<file path="src/rtl/mem_arbiter.sv">
// mem_arbiter: two-requester arbiter (instruction fetch + data) in front of a
// shared single-port memory with variable-latency completion.
//
// Handshake: a requester raises req with its address/we/wdata and holds them
// stable until it sees its one-cycle ack; it may drop req or present a new
// transaction in the ack cycle. The arbiter samples requests only in IDLE,
// so the ack cycle (RESP) never overlaps a new grant decision.
// Memory side: mem_req_o is held with stable fields until mem_ack_i=1; the
// memory may ack in the very cycle mem_req_o rises.
module mem_arbiter #(
  parameter int ADDR_W     = 32,
  parameter int DATA_W     = 32,
  parameter int STARVE_MAX = 4
) (
  input  logic              clk_i,
  input  logic              rst_i,
  input  logic              if_req_i,
  input  logic [ADDR_W-1:0] if_addr_i,
  output logic              if_ack_o,
  output logic [DATA_W-1:0] if_rdata_o,
  output logic              if_stall_o,
  input  logic              d_req_i,
  input  logic              d_we_i,
  input  logic [ADDR_W-1:0] d_addr_i,
  input  logic [DATA_W-1:0] d_wdata_i,
  output logic              d_ack_o,
  output logic [DATA_W-1:0] d_rdata_o,
  output logic              d_stall_o,
  output logic              mem_req_o,
  output logic              mem_we_o,
  output logic [ADDR_W-1:0] mem_addr_o,
  output logic [DATA_W-1:0] mem_wdata_o,
  input  logic              mem_ack_i,
  input  logic [DATA_W-1:0] mem_rdata_i
);

  typedef enum logic [1:0] {
    IDLE = 2'd0,
    BUSY = 2'd1,
    RESP = 2'd2
  } state_t;

  localparam logic [3:0] STARVE_LIM = 4'(STARVE_MAX);

  // state_q is the observable FSM state for checkers
  state_t              state_q;
  state_t              state_d;
  logic                owner_q;   // 1 = data port owns the transaction, 0 = fetch
  logic [3:0]          starve_cnt;
  logic                mem_req_q;
  logic                mem_we_q;
  logic [ADDR_W-1:0]   mem_addr_q;
  logic [DATA_W-1:0]   mem_wdata_q;
  logic [DATA_W-1:0]   if_rdata_q;
  logic [DATA_W-1:0]   d_rdata_q;
  logic                grant_d;
  logic                grant_if;

  // Grant decision: only in IDLE; data wins unless fetch has waited STARVE_MAX data grants
  always_comb begin
    grant_d  = 1'b0;
    grant_if = 1'b0;
    if (state_q == IDLE) begin
      if (if_req_i && (starve_cnt == STARVE_LIM)) begin
        grant_if = 1'b1;
      end else if (d_req_i) begin
        grant_d = 1'b1;
      end else if (if_req_i) begin
        grant_if = 1'b1;
      end
    end
  end

  // FSM state register
  always_ff @(posedge clk_i) begin
    if (rst_i) begin
      state_q <= IDLE;
    end else begin
      state_q <= state_d;
    end
  end

  // FSM next-state logic; mem_ack_i matters only in BUSY
  always_comb begin
    state_d = state_q;
    case (state_q)
      IDLE:    if (grant_d || grant_if) state_d = BUSY;
      BUSY:    if (mem_ack_i) state_d = RESP;
      RESP:    state_d = IDLE;
      default: state_d = IDLE;
    endcase
  end

  // FSM outputs: ack pulses to the owner for the single RESP cycle; stalls are combinational
  always_comb begin
    if_ack_o   = (state_q == RESP) && !owner_q;
    d_ack_o    = (state_q == RESP) && owner_q;
    if_stall_o = if_req_i & ~if_ack_o;
    d_stall_o  = d_req_i & ~d_ack_o;
  end

  // Transaction latch and read-data capture; memory fields are held from grant to ack
  always_ff @(posedge clk_i) begin
    if (rst_i) begin
      owner_q     <= 1'b0;
      mem_req_q   <= 1'b0;
      mem_we_q    <= 1'b0;
      mem_addr_q  <= '0;
      mem_wdata_q <= '0;
      if_rdata_q  <= '0;
      d_rdata_q   <= '0;
    end else if (grant_d) begin
      owner_q     <= 1'b1;
      mem_req_q   <= 1'b1;
      mem_we_q    <= d_we_i;
      mem_addr_q  <= d_addr_i;
      mem_wdata_q <= d_wdata_i;
    end else if (grant_if) begin
      owner_q     <= 1'b0;
      mem_req_q   <= 1'b1;
      mem_we_q    <= 1'b0;
      mem_addr_q  <= if_addr_i;
      mem_wdata_q <= '0;
    end else if ((state_q == BUSY) && mem_ack_i) begin
      mem_req_q <= 1'b0;
      if (owner_q) begin
        d_rdata_q <= mem_rdata_i;
      end else begin
        if_rdata_q <= mem_rdata_i;
      end
    end
  end

  // Starvation counter: counts data grants that bypassed a waiting fetch
  always_ff @(posedge clk_i) begin
    if (rst_i) begin
      starve_cnt <= 4'd0;
    end else if (grant_if) begin
      starve_cnt <= 4'd0;
    end else if (grant_d) begin
      if (!if_req_i) begin
        starve_cnt <= 4'd0;
      end else if (starve_cnt != STARVE_LIM) begin
        starve_cnt <= starve_cnt + 4'd1;
      end
    end
  end

  assign mem_req_o   = mem_req_q;
  assign mem_we_o    = mem_we_q;
  assign mem_addr_o  = mem_addr_q;
  assign mem_wdata_o = mem_wdata_q;
  assign if_rdata_o  = if_rdata_q;
  assign d_rdata_o   = d_rdata_q;

endmodule
</file>
<file path="config.mk">
export PLATFORM = ihp-sg13g2
export DESIGN_NAME = mem_arbiter
export DESIGN_NICKNAME = d
export VERILOG_FILES = /design/src/rtl/mem_arbiter.sv
export SDC_FILE = /design/constraint.sdc
export NUM_CORES = 1
export LEC_CHECK = 0
export BUFFER_PORTS_ARGS = -buffer_cell sg13g2_buf_2
export CORE_ASPECT_RATIO = 1.25
export CORE_MARGIN = 22
export CORE_UTILIZATION = 35
export DETAILED_ROUTE_END_ITERATION = 12
export GPL_TIMING_DRIVEN = 0
export HOLD_SLACK_MARGIN = 0.06
export PLACE_DENSITY_LB_ADDON = 0.3
export SYNTH_ARGS = -nofsm -noshare
export SYNTH_HDL_FRONTEND = slang
export SYNTH_SLANG_ARGS = --single-unit
</file>
<file path="constraint.sdc">
create_clock -name clk_i -period 1.32 [get_ports clk_i]
set_input_delay 0.396 -clock clk_i [delete_from_list [all_inputs] [get_ports clk_i]]
set_output_delay 0.396 -clock clk_i [all_outputs]
set_load 0.005 [all_outputs]
</file>
* Word-level counts from Yosys, hierarchy flattened
Index checks and enable logic that the tools add are counted.
** Cells by class
- Muxes and demuxes :: 22
- Add/subtract/negate cells :: 1
- Bitwise logic cells :: 7
- Equality and inequality tests :: 7
- Reduce and logical (&&, ||, !) cells :: 14
** Operators with widths (count)
- 32-bit two-way mux :: 4
- 1-bit two-way mux :: 13
- 4-bit two-way mux :: 2
- 4-bit AND reduction :: 2
- 1-bit inverter :: 5
- 4-bit by 1-bit adder with 4-bit output (second input constant) :: 1
- 4-bit by 3-bit == test with 1-bit output (second input constant) :: 1
- 1-bit logical AND :: 4
- 2-bit two-way mux :: 2
- 2-bit by 1-bit != test with 1-bit output (second input constant) :: 2
- 4-bit by 3-bit != test with 1-bit output (second input constant) :: 1
- 2-bit one-hot mux with 2 select lines :: 1
- 2-bit AND reduction :: 2
- 3-bit nonzero test :: 1
- 1-bit bitwise AND :: 2
- 2-bit by 1-bit == test with 1-bit output (second input constant) :: 1
- 2-bit == test (second input constant) :: 1
- 2-bit zero test :: 1
- 2-bit != test (second input constant) :: 1
- 2-bit nonzero test :: 1
- 2-bit OR reduction :: 1
- 1-bit zero test :: 1
- 1-bit logical OR :: 1
** Storage, ports and cells
- Output and inout bits :: 134
- Flip-flop bits (word level) :: 137
- Logic and storage cells :: 60
- Input port bits :: 134

* Longest topological paths before layout
Gate-level depths: netlist (run 1).
- Depth in word-level cells :: 7
- Gate-level depth with buffers :: 8
- Mapped depth without buffers :: 4

* Worst setup path after synthesis (run 1)
Ideal clock, no wire load.
- Kind :: input port to output port
- From :: input if_req_i
- To :: output if_stall_o
- Stages :: 3
- Arrival time :: 762 ps
- Required time :: 924 ps
- Slack :: 162 ps
- Buffers on the path :: 2
- Cell sequence :: buf_2 > buf_1 > nor2b_1
** On the way
- Word-level cells in the longest chain between the ends :: 1
** RTL lines
- start, declared :: line 17 : input logic if_req_i,
- 1-bit bitwise AND :: line 98 : if_stall_o = if_req_i & ~if_ack_o;
- end, declared :: line 21 : output logic if_stall_o,
Every way passes these cells.

* Worst setup path after layout (run 1)
- From :: register state_q[0]
- To :: output d_stall_o
** On the way
- Word-level cells in the longest chain between the ends :: 4
** RTL lines
- start, declared :: line 46 : state_t state_q;
- start signal, assigned :: line 79 : state_q <= state_d;
- 2-bit == test :: line 97 : d_ack_o = (state_q == RESP) && owner_q;
- 1-bit logical AND :: line 97
- 1-bit inverter :: line 99 : d_stall_o = d_req_i & ~d_ack_o;
- 1-bit bitwise AND :: line 99
- end, declared :: line 28 : output logic d_stall_o,
Every way passes these cells.

==> results_dict.tcl, run 1 <==
set metrics [dict create \
    grtUsageTotal 0.0847 \
    period_share 0.993 \
    slowest_delay_ns 0.18 \
    worst-path-max-fanout 6 \
    antenna_found_initial 0 \
    grt_pass1_vias 6354 \
    worstHoldPathType "in -> reg" \
    grt_overflow 0 \
    dp_hpwl_um 26700 \
    via_per_inst 5.06 \
    setup_ws_ns 0.00894 \
    clock_skew_ns 0.00967 \
    drive_above_1_share 0.340 \
    clock-sinks 137 \
    grt_first_pass_wirelength_um 47800 \
    max_slew.worst_pin.slew_ns 0.226 \
    synth_top_area_share 0.582 \
    dieArea_um2 51000 \
    antenna_cells 0 \
    port_buffers 267 \
    cp.required_ns 0.92 \
    n_tap_cell 0 \
    total_power_mw 12.2 \
    layout.area.seq_um2 6720 \
    pre_cts_ws_ns -0.464 \
    yosysSeqAreaShare 0.582 \
    wl_per_cell_um 27.6 \
    synthMuxAreaShare 0 \
    nFillCells 1913 \
    holdBufCountCts 0 \
    drt_iter0_drc 229 \
    synth_area_leader_cell "dfrbpq_1" \
    syn-instance-count 673 \
    hold_viol 0 \
    die_y_um 247 \
    maxSlewViolCount 0 \
    violations "max-fanout violations" \
    path_class "reg -> out" \
    ant_nets 0 \
    synthXorXnorAreaFrac 0 \
    pwr_density_cell_nw_per_um2 709 \
    max_cap_violations 0 \
    fin_nets 1316 \
    vdd_drop_max_uv 39100 \
    root_buffer "buf_8" \
    wirelength_um 32800 \
    max_freq_mhz 763 \
    dpl_cell_area_um2 15300 \
    coreArea_um2 32500 \
    power_leakage_nw 1060 \
    die_w_um 206 \
    rsz0062_at_grt "yes" \
    grt_max_degree 17 \
    synth_compound_area_frac 0.187 \
    synth_comb_area_leader "compound AO/OA/AOI/OAI gates" \
    worst-path-buf-inv 2 \
    drcViolationCount 0 \
    synthFlopType "dfrbpq_1" \
    clk_pin_slew_ns 0.03 \
    finalSetupViolCount 0 \
    multi_input_area_um2 3910 \
    yosysMostFrequentCell "nand2_1" \
    endpoint_kind "output pin" \
    htreeDepth 5 \
    place_congestion 0.589 \
    startpoint_type "register" \
    area_growth_syn_to_layout_pct 48.9 \
    crit_chain "buf_8 > nor3_2 > nor2_1 > buf_2" \
    dpl.cell_count 1125 \
    yosys_warnings 1 \
    synth.avg_cell_area_um2 17.1 \
    cts_buffers 49 \
    final-instance-count-excl-fill 1189 \
    fin_util 0.529 \
    yosysUniqueCellTypes 26 \
    io_pins 268 \
    drv_fanout 1 \
    yosys.area_share.simple 0.150 \
    period_minus_slack_ns 1.31 \
    cts_tree "done" \
    start_util 0.355 \
    cp.arrival_ns 0.92 \
    synth_seq_cells 137 \
    cpLargestDelayFamily "simple AND/OR/NAND/NOR gates" \
    synthTopCellsByCount "nand2_1 (172), dfrbpq_1 (137), o21ai_1 (72)" \
    maxSlewHeadroom 0.910 \
    num_rows 53 \
    outcome "finished with violations" \
    post-route-cell-area_um2 17200 \
    vias 6019 \
    cts_buffer_depth 3 \
    first_pass_iters 4 \
    netlist_area_um2 11500 \
    slowest_stage "dfrbpq_1" \
    synth_area_leaders "dfrbpq_1 (58%), nand2_1 (11%), o21ai_1 (5.7%), a21oi_1 (5.5%), a221oi_1 (4.0%)" \
    clk_latency_ns 0.37 \
]
registers in the layout (all words and copies together), names as in the netlist:
signal and cells:
if_rdata_o 32, mem_req_o 1, mem_we_o 1, mem_wdata_o 32
starve_cnt 4, mem_addr_o 32, owner_q 1, state_q 2
d_rdata_o 32
worst paths after layout:
kind | startpoint | end | slack [ns] | cells past startpoint
setup reg to reg | state_q[0]$_SDFFE_PP0P_ | mem_addr_o[23]$_SDFFE_PP0P_ | 0.07 | 10
hold / removal | d_wdata_i[9] | mem_wdata_o[9]$_SDFFE_PP0P_ | 0.19 | 3
hold reg to reg | mem_wdata_o[3]$_SDFFE_PP0P_ | mem_wdata_o[3]$_SDFFE_PP0P_ | 0.28 | 2
setup / recovery | state_q[0]$_SDFFE_PP0P_ | d_stall_o | 0.009 | 4
routing by layer:
metal	routed length, um	global-route usage	vias up
Metal5	0	0	-
Metal4	791	0.00181	0
Metal3	15100	0.138	68
Metal2	16900	0.206	2703
Metal1	-	-	3248
worst reg2reg max path: stages (launching register included):
cell and delay, ns:
dfrbpq_1 0.18, buf_8 0.08, nor2_2 0.06, buf_8 0.08
buf_8 0.07, and2_2 0.11, nand2_1 0.05, buf_4 0.11
buf_8 0.09, buf_4 0.09, a221oi_1 0.16
per-stage QoR:
stage,hold slack (ns),TNS (ns)
after floorplan,0.270,0
after global placement,0.271,-1.70
after detailed placement,0.275,-22.15
after CTS,0.173,-0.0354
after global routing,0.159,-0.276
final,0.193,0
power by group:
part	switching, mW	internal [mW]
Combinational	0.533	0.522
Sequential	0.0725	5.92
Clock	1.53	3.61
cells in the final DEF (no fill, tap or decap), types with 2 or more instances in the layout:
cell type / n
buf_4: 10
nor2_2: 3
buf_16: 22
or2_1: 2
buf_2: 320
nand2_1: 172
tiehi: 137
inv_1: 46
o21ai_1: 72
a21oi_1: 70
nand3_1: 3
dfrbpq_2: 2
buf_8: 42
a21o_1: 32
a221oi_1: 32
nor2_1: 36
nor3_2: 2
nor2b_1: 3
dfrbpq_1: 135
and2_1: 2
buf_1: 36
nor3_1: 2
area by class of cell:
cell class	instances	area share
sequential	137	0.391
multi-input combinational	437	0.228
timing repair buffer	322	0.176
clock buffer	49	0.0875
tie	137	0.0579
buffer	59	0.0448
inverter	39	0.0128
clock inverter	9	0.00285
cell families (layout without fill, tap and decap cells):
kind of cell / after synthesis / count (layout)
simple gates: 231 / 231
buf+inv: 98 / 478
compound gates: 206 / 206
other cells: 1 / 137
flops: 137 / 137
timing repair:
item,in CTS,in global routing
setup buffers,3,3
resized for setup,35,27
pin swaps,5,5
setup endpoints to repair,67,92
Power figures use the tool's default switching activity.
==> run 2: changes to the inputs <==
Settings changed: MAX_ROUTING_LAYER set to Metal4, REMOVE_ABC_BUFFERS set to 1.
==> results_dict.tcl, run 2 (synthesis gave the netlist of run 1 again) <==
set metrics [dict create \
    outcome "finished with violations" \
    violations "max-fanout violations" \
    worst-path-max-fanout 8 \
    period_minus_slack_ns 1.30 \
    grt_overflow 0 \
    total_power_mw 12.1 \
    nFillCells 1931 \
    dieArea_um2 51000 \
    maxSlewViolCount 0 \
    io_pins 268 \
    final-instance-count-excl-fill 1164 \
    clock-sinks 137 \
    vias 6024 \
    ant_nets 0 \
    root_buffer "buf_8" \
    max_slew.worst_pin.slew_ns 0.224 \
    first_pass_iters 4 \
    drcViolationCount 0 \
    start_util 0.355 \
    power_leakage_nw 1090 \
    wl_per_cell_um 28.4 \
    slowest_stage "buf_4" \
    pwr_density_cell_nw_per_um2 726 \
    pre_cts_ws_ns -0.939 \
    hold_viol 0 \
    endpoint_kind "output pin" \
    period_share 0.984 \
    cp_common_cell "buf_2" \
    worst-path-buf-inv 4 \
    htreeDepth 5 \
    die_w_um 206 \
    slowest_delay_ns 0.12 \
    port_buffers 267 \
    grt_max_degree 17 \
    startpoint_type "input pin" \
    cpLargestDelayFamily "buffers and inverters" \
    grt_pass1_vias 6186 \
    r2r_slack_ns 0.10 \
    crit_chain "buf_2 > buf_8 > buf_4 > nor2b_2 > buf_2" \
    num_rows 53 \
    rsz0062_at_grt "yes" \
    cts_buffers 49 \
    die_y_um 247 \
    clock_skew_ns 0.00732 \
    grt_first_pass_wirelength_um 47000 \
    vdd_drop_max_uv 34300 \
    cts_tree "done" \
    setup_ws_ns 0.0211 \
    drive_above_1_share 0.320 \
    max_cap_violations 0 \
    clk_latency_ns 0.37 \
    drt_iter0_drc 307 \
    final_common_cell "buf_2" \
    clk_pin_slew_ns 0.03 \
    antenna_cells 0 \
    cp.required_ns 0.92 \
    place_congestion 0.704 \
    cts_buffer_depth 3 \
    dpl.cell_count 1101 \
    drv_fanout 1 \
    area_growth_syn_to_layout_pct 44.2 \
    maxSlewHeadroom 0.911 \
    dp_hpwl_um 26300 \
    via_per_inst 5.18 \
    coreArea_um2 32500 \
    n_tap_cell 0 \
    grtUsageTotal 0.116 \
    finalSetupViolCount 0 \
    antenna_found_initial 0 \
    cp.arrival_ns 0.90 \
    fin_nets 1291 \
    worstHoldPathType "in -> reg" \
    wirelength_um 33100 \
    final_cell_mix "buf_2 (293), nand2_1 (170), tiehi (137)" \
    timing.hold.ws_ns 0.203 \
    path_class "in -> out" \
    max_freq_mhz 770 \
]
-- run 2: changes by cell type in the layout (fill, tap and decap cells not counted), sizes merged --
cell / previous run / this run
buf: 430 / 405
-- run 2: worst paths after layout --
| path | endpoint | from | cells after the start |
|---|---|---|---|
| setup / recovery | if_stall_o | if_req_i | 5 |
| hold / removal | mem_wdata_o[31]$_SDFFE_PP0P_ | d_wdata_i[31] | 3 |
| setup reg to reg | if_rdata_o[23]$_SDFFE_PP0P_ | state_q[1]$_SDFFE_PP0P_ | 8 |
| hold reg to reg | mem_wdata_o[25]$_SDFFE_PP0P_ | mem_wdata_o[25]$_SDFFE_PP0P_ | 2 |
-- run 2: tightest hold or removal path: stages --
cell,delay [ns]
buf_2,0.06
inv_1,0.03
o21ai_1,0.05
-- run 2: stage by stage --
stage | setup TNS (ns) | area [um2] | util
6_report | 0 | 16600 | 0.512
5_1_grt | -0.0632 | 16600 | 0.512
4_1_cts | 0 | 16500 | 0.508
3_5_place_dp | -67.55 | 14800 | 0.457
3_3_place_gp | -207.20 | 14200 | 0.438
2_1_floorplan | -62.29 | 11800 | -
-- run 2: final cells by class --
type,count,area (um2),share of cell area
Timing Repair Buffer,356,3230,0.194
Clock inverter,9,49.0,0.00294
Clock buffer,49,1500,0.0904
Tie cell,137,994,0.0597
Inverter,39,223,0.0134
Multi-Input combinational cell,437,3930,0.236
Sequential cell,137,6720,0.404
-- run 2: report_power, final --
part	internal, mW	switching, mW
Clock	3.61	1.54
Sequential	5.92	0.0748
Combinational	0.433	0.513
-- run 2: routing by layer --
metal   routed length [um]  global-route usage  vias to the layer above
Metal1                   -                   -                     3202
Metal4                 873             0.00103                        0
Metal5                   0                   -                        -
Metal3               14100               0.127                       84
Metal2               18100               0.217                     2738
-- run 2: what timing repair did --
action	4_1_cts	5_1_grt
resized for setup	40	26
setup endpoints to repair	100	86
setup buffers	2	6
hold buffers	0	0
pin swaps	2	2
==> run 3: changes to the inputs <==
Settings changed: CORE_ASPECT_RATIO 1.25 to 0.75.
==> results_dict.tcl, run 3 (synthesis gave the netlist of run 1 again) <==
set metrics [dict create \
    n_tap_cell 0 \
    path_class "reg -> out" \
    post-route-cell-area_um2 16900 \
    wirelength_um 34300 \
    area_growth_syn_to_layout_pct 46.3 \
    maxSlewHeadroom 0.913 \
    period_minus_slack_ns 1.32 \
    drt_iter0_drc 195 \
    power_leakage_nw 1080 \
    grt_max_degree 17 \
    final_common_cell "buf_2" \
    hold_viol 0 \
    slowest_delay_ns 0.22 \
    antenna_cells 0 \
    max_slew.worst_pin.slew_ns 0.217 \
    worst-path-max-fanout 5 \
    drive_above_1_share 0.319 \
    grt_first_pass_wirelength_um 49100 \
    die_w_um 254 \
    fin_nets 1310 \
    cts_buffers 49 \
    pwr_density_cell_nw_per_um2 720 \
    dieArea_um2 51100 \
    grt_pass1_vias 6530 \
    die_y_um 201 \
    via_per_inst 5.16 \
    grt_overflow 0 \
    nFillCells 1873 \
    setup_ws_ns 0.00124 \
    antenna_found_initial 0 \
    worstHoldPathType "in -> reg" \
    ant_nets 0 \
    multi_input_area_um2 3930 \
    max_cap_violations 0 \
    crit_chain "inv_4 > nor3_2 > nor2_1 > buf_2" \
    port_buffers 267 \
    root_buffer "buf_8" \
    rsz0062_at_grt "yes" \
    cts_tree "done" \
    dp_hpwl_um 27200 \
    dpl_cell_area_um2 14800 \
    layout.area.seq_um2 6720 \
    vias 6109 \
    vdd_drop_max_uv 9160 \
    io_pins 268 \
    final_cell_mix "buf_2 (291), nand2_1 (170), tiehi (137)" \
    violations "max-fanout violations" \
    cp.arrival_ns 0.92 \
    num_rows 41 \
    startpoint_type "register" \
    outcome "finished with violations" \
    clock_skew_ns 0.00688 \
    maxSlewViolCount 0 \
    max_freq_mhz 758 \
    coreArea_um2 32400 \
    clock-sinks 137 \
    clk_pin_slew_ns 0.03 \
    cts_buffer_depth 3 \
    first_pass_iters 4 \
    finalSetupViolCount 0 \
    grtUsageTotal 0.121 \
    clk_latency_ns 0.37 \
    cp.required_ns 0.92 \
    wl_per_cell_um 29.0 \
    drcViolationCount 0 \
    drv_fanout 1 \
    htreeDepth 5 \
    start_util 0.356 \
    place_congestion 0.768 \
    slowest_stage "dfrbpq_2" \
    pre_cts_ws_ns -1.19 \
    period_share 0.999 \
    endpoint_kind "output pin" \
]
[run 3: what timing repair did]
item / CTS / global route
hold buffers: 0 / 0
resized for setup: 50 / 32
setup buffers: 16 / 17
endpoints found under the setup margin: 124 / 108
pin swaps: 6 / 11
[run 3: where the power goes]
part	internal, mW	switching (mW)
sequential	5.92	0.0790
combinational	0.470	0.539
clock	3.61	1.55
[run 3: per-stage QoR]
stage          std cells  power [mW]   util  hold WS (ns)  setup TNS [ns]
2_1_floorplan        750        6.38      -         0.270          -62.29
3_3_place_gp        1017        6.86  0.439         0.272         -205.77
3_5_place_dp        1097        6.95  0.457         0.275          -80.32
4_1_cts             1169        12.2  0.513         0.175         -0.0172
5_1_grt             1183        12.5  0.521         0.174          -0.198
6_report            1183        12.2  0.521         0.203               0
[run 3: final timing paths]
path | from | endpoint | slack (ns) | depth (start not counted)
max | state_q[1]$_SDFFE_PP0P_ | d_stall_o | 0.001 | 4
max reg2reg | state_q[0]$_SDFFE_PP0P_ | mem_addr_o[7]$_SDFFE_PP0P_ | 0.07 | 7
min reg2reg | mem_wdata_o[27]$_SDFFE_PP0P_ | mem_wdata_o[27]$_SDFFE_PP0P_ | 0.28 | 2
min | d_wdata_i[30] | mem_wdata_o[30]$_SDFFE_PP0P_ | 0.20 | 3
[run 3: layer usage]
| metal | track usage | wire length, um |
|---|---|---|
| Metal2 | 0.209 | 18300 |
| Metal3 | 0.147 | 15700 |
| Metal4 | 0 | 254 |
| Metal5 | - | 0 |
[run 3: cell type report]
type,instances,area share
Inverter,39,0.0132
Clock inverter,9,0.00290
Clock buffer,49,0.0891
Multi-Input combinational cell,437,0.233
Sequential cell,137,0.398
Timing Repair Buffer,375,0.206
Tie cell,137,0.0589
[run 3: worst max-delay path: cells and delay by family (launching register included)]
kind	cells	cell delay [ns]
and+or+nand+nor	2	0.19
DFF	1	0.22
buffers and inverters	2	0.14
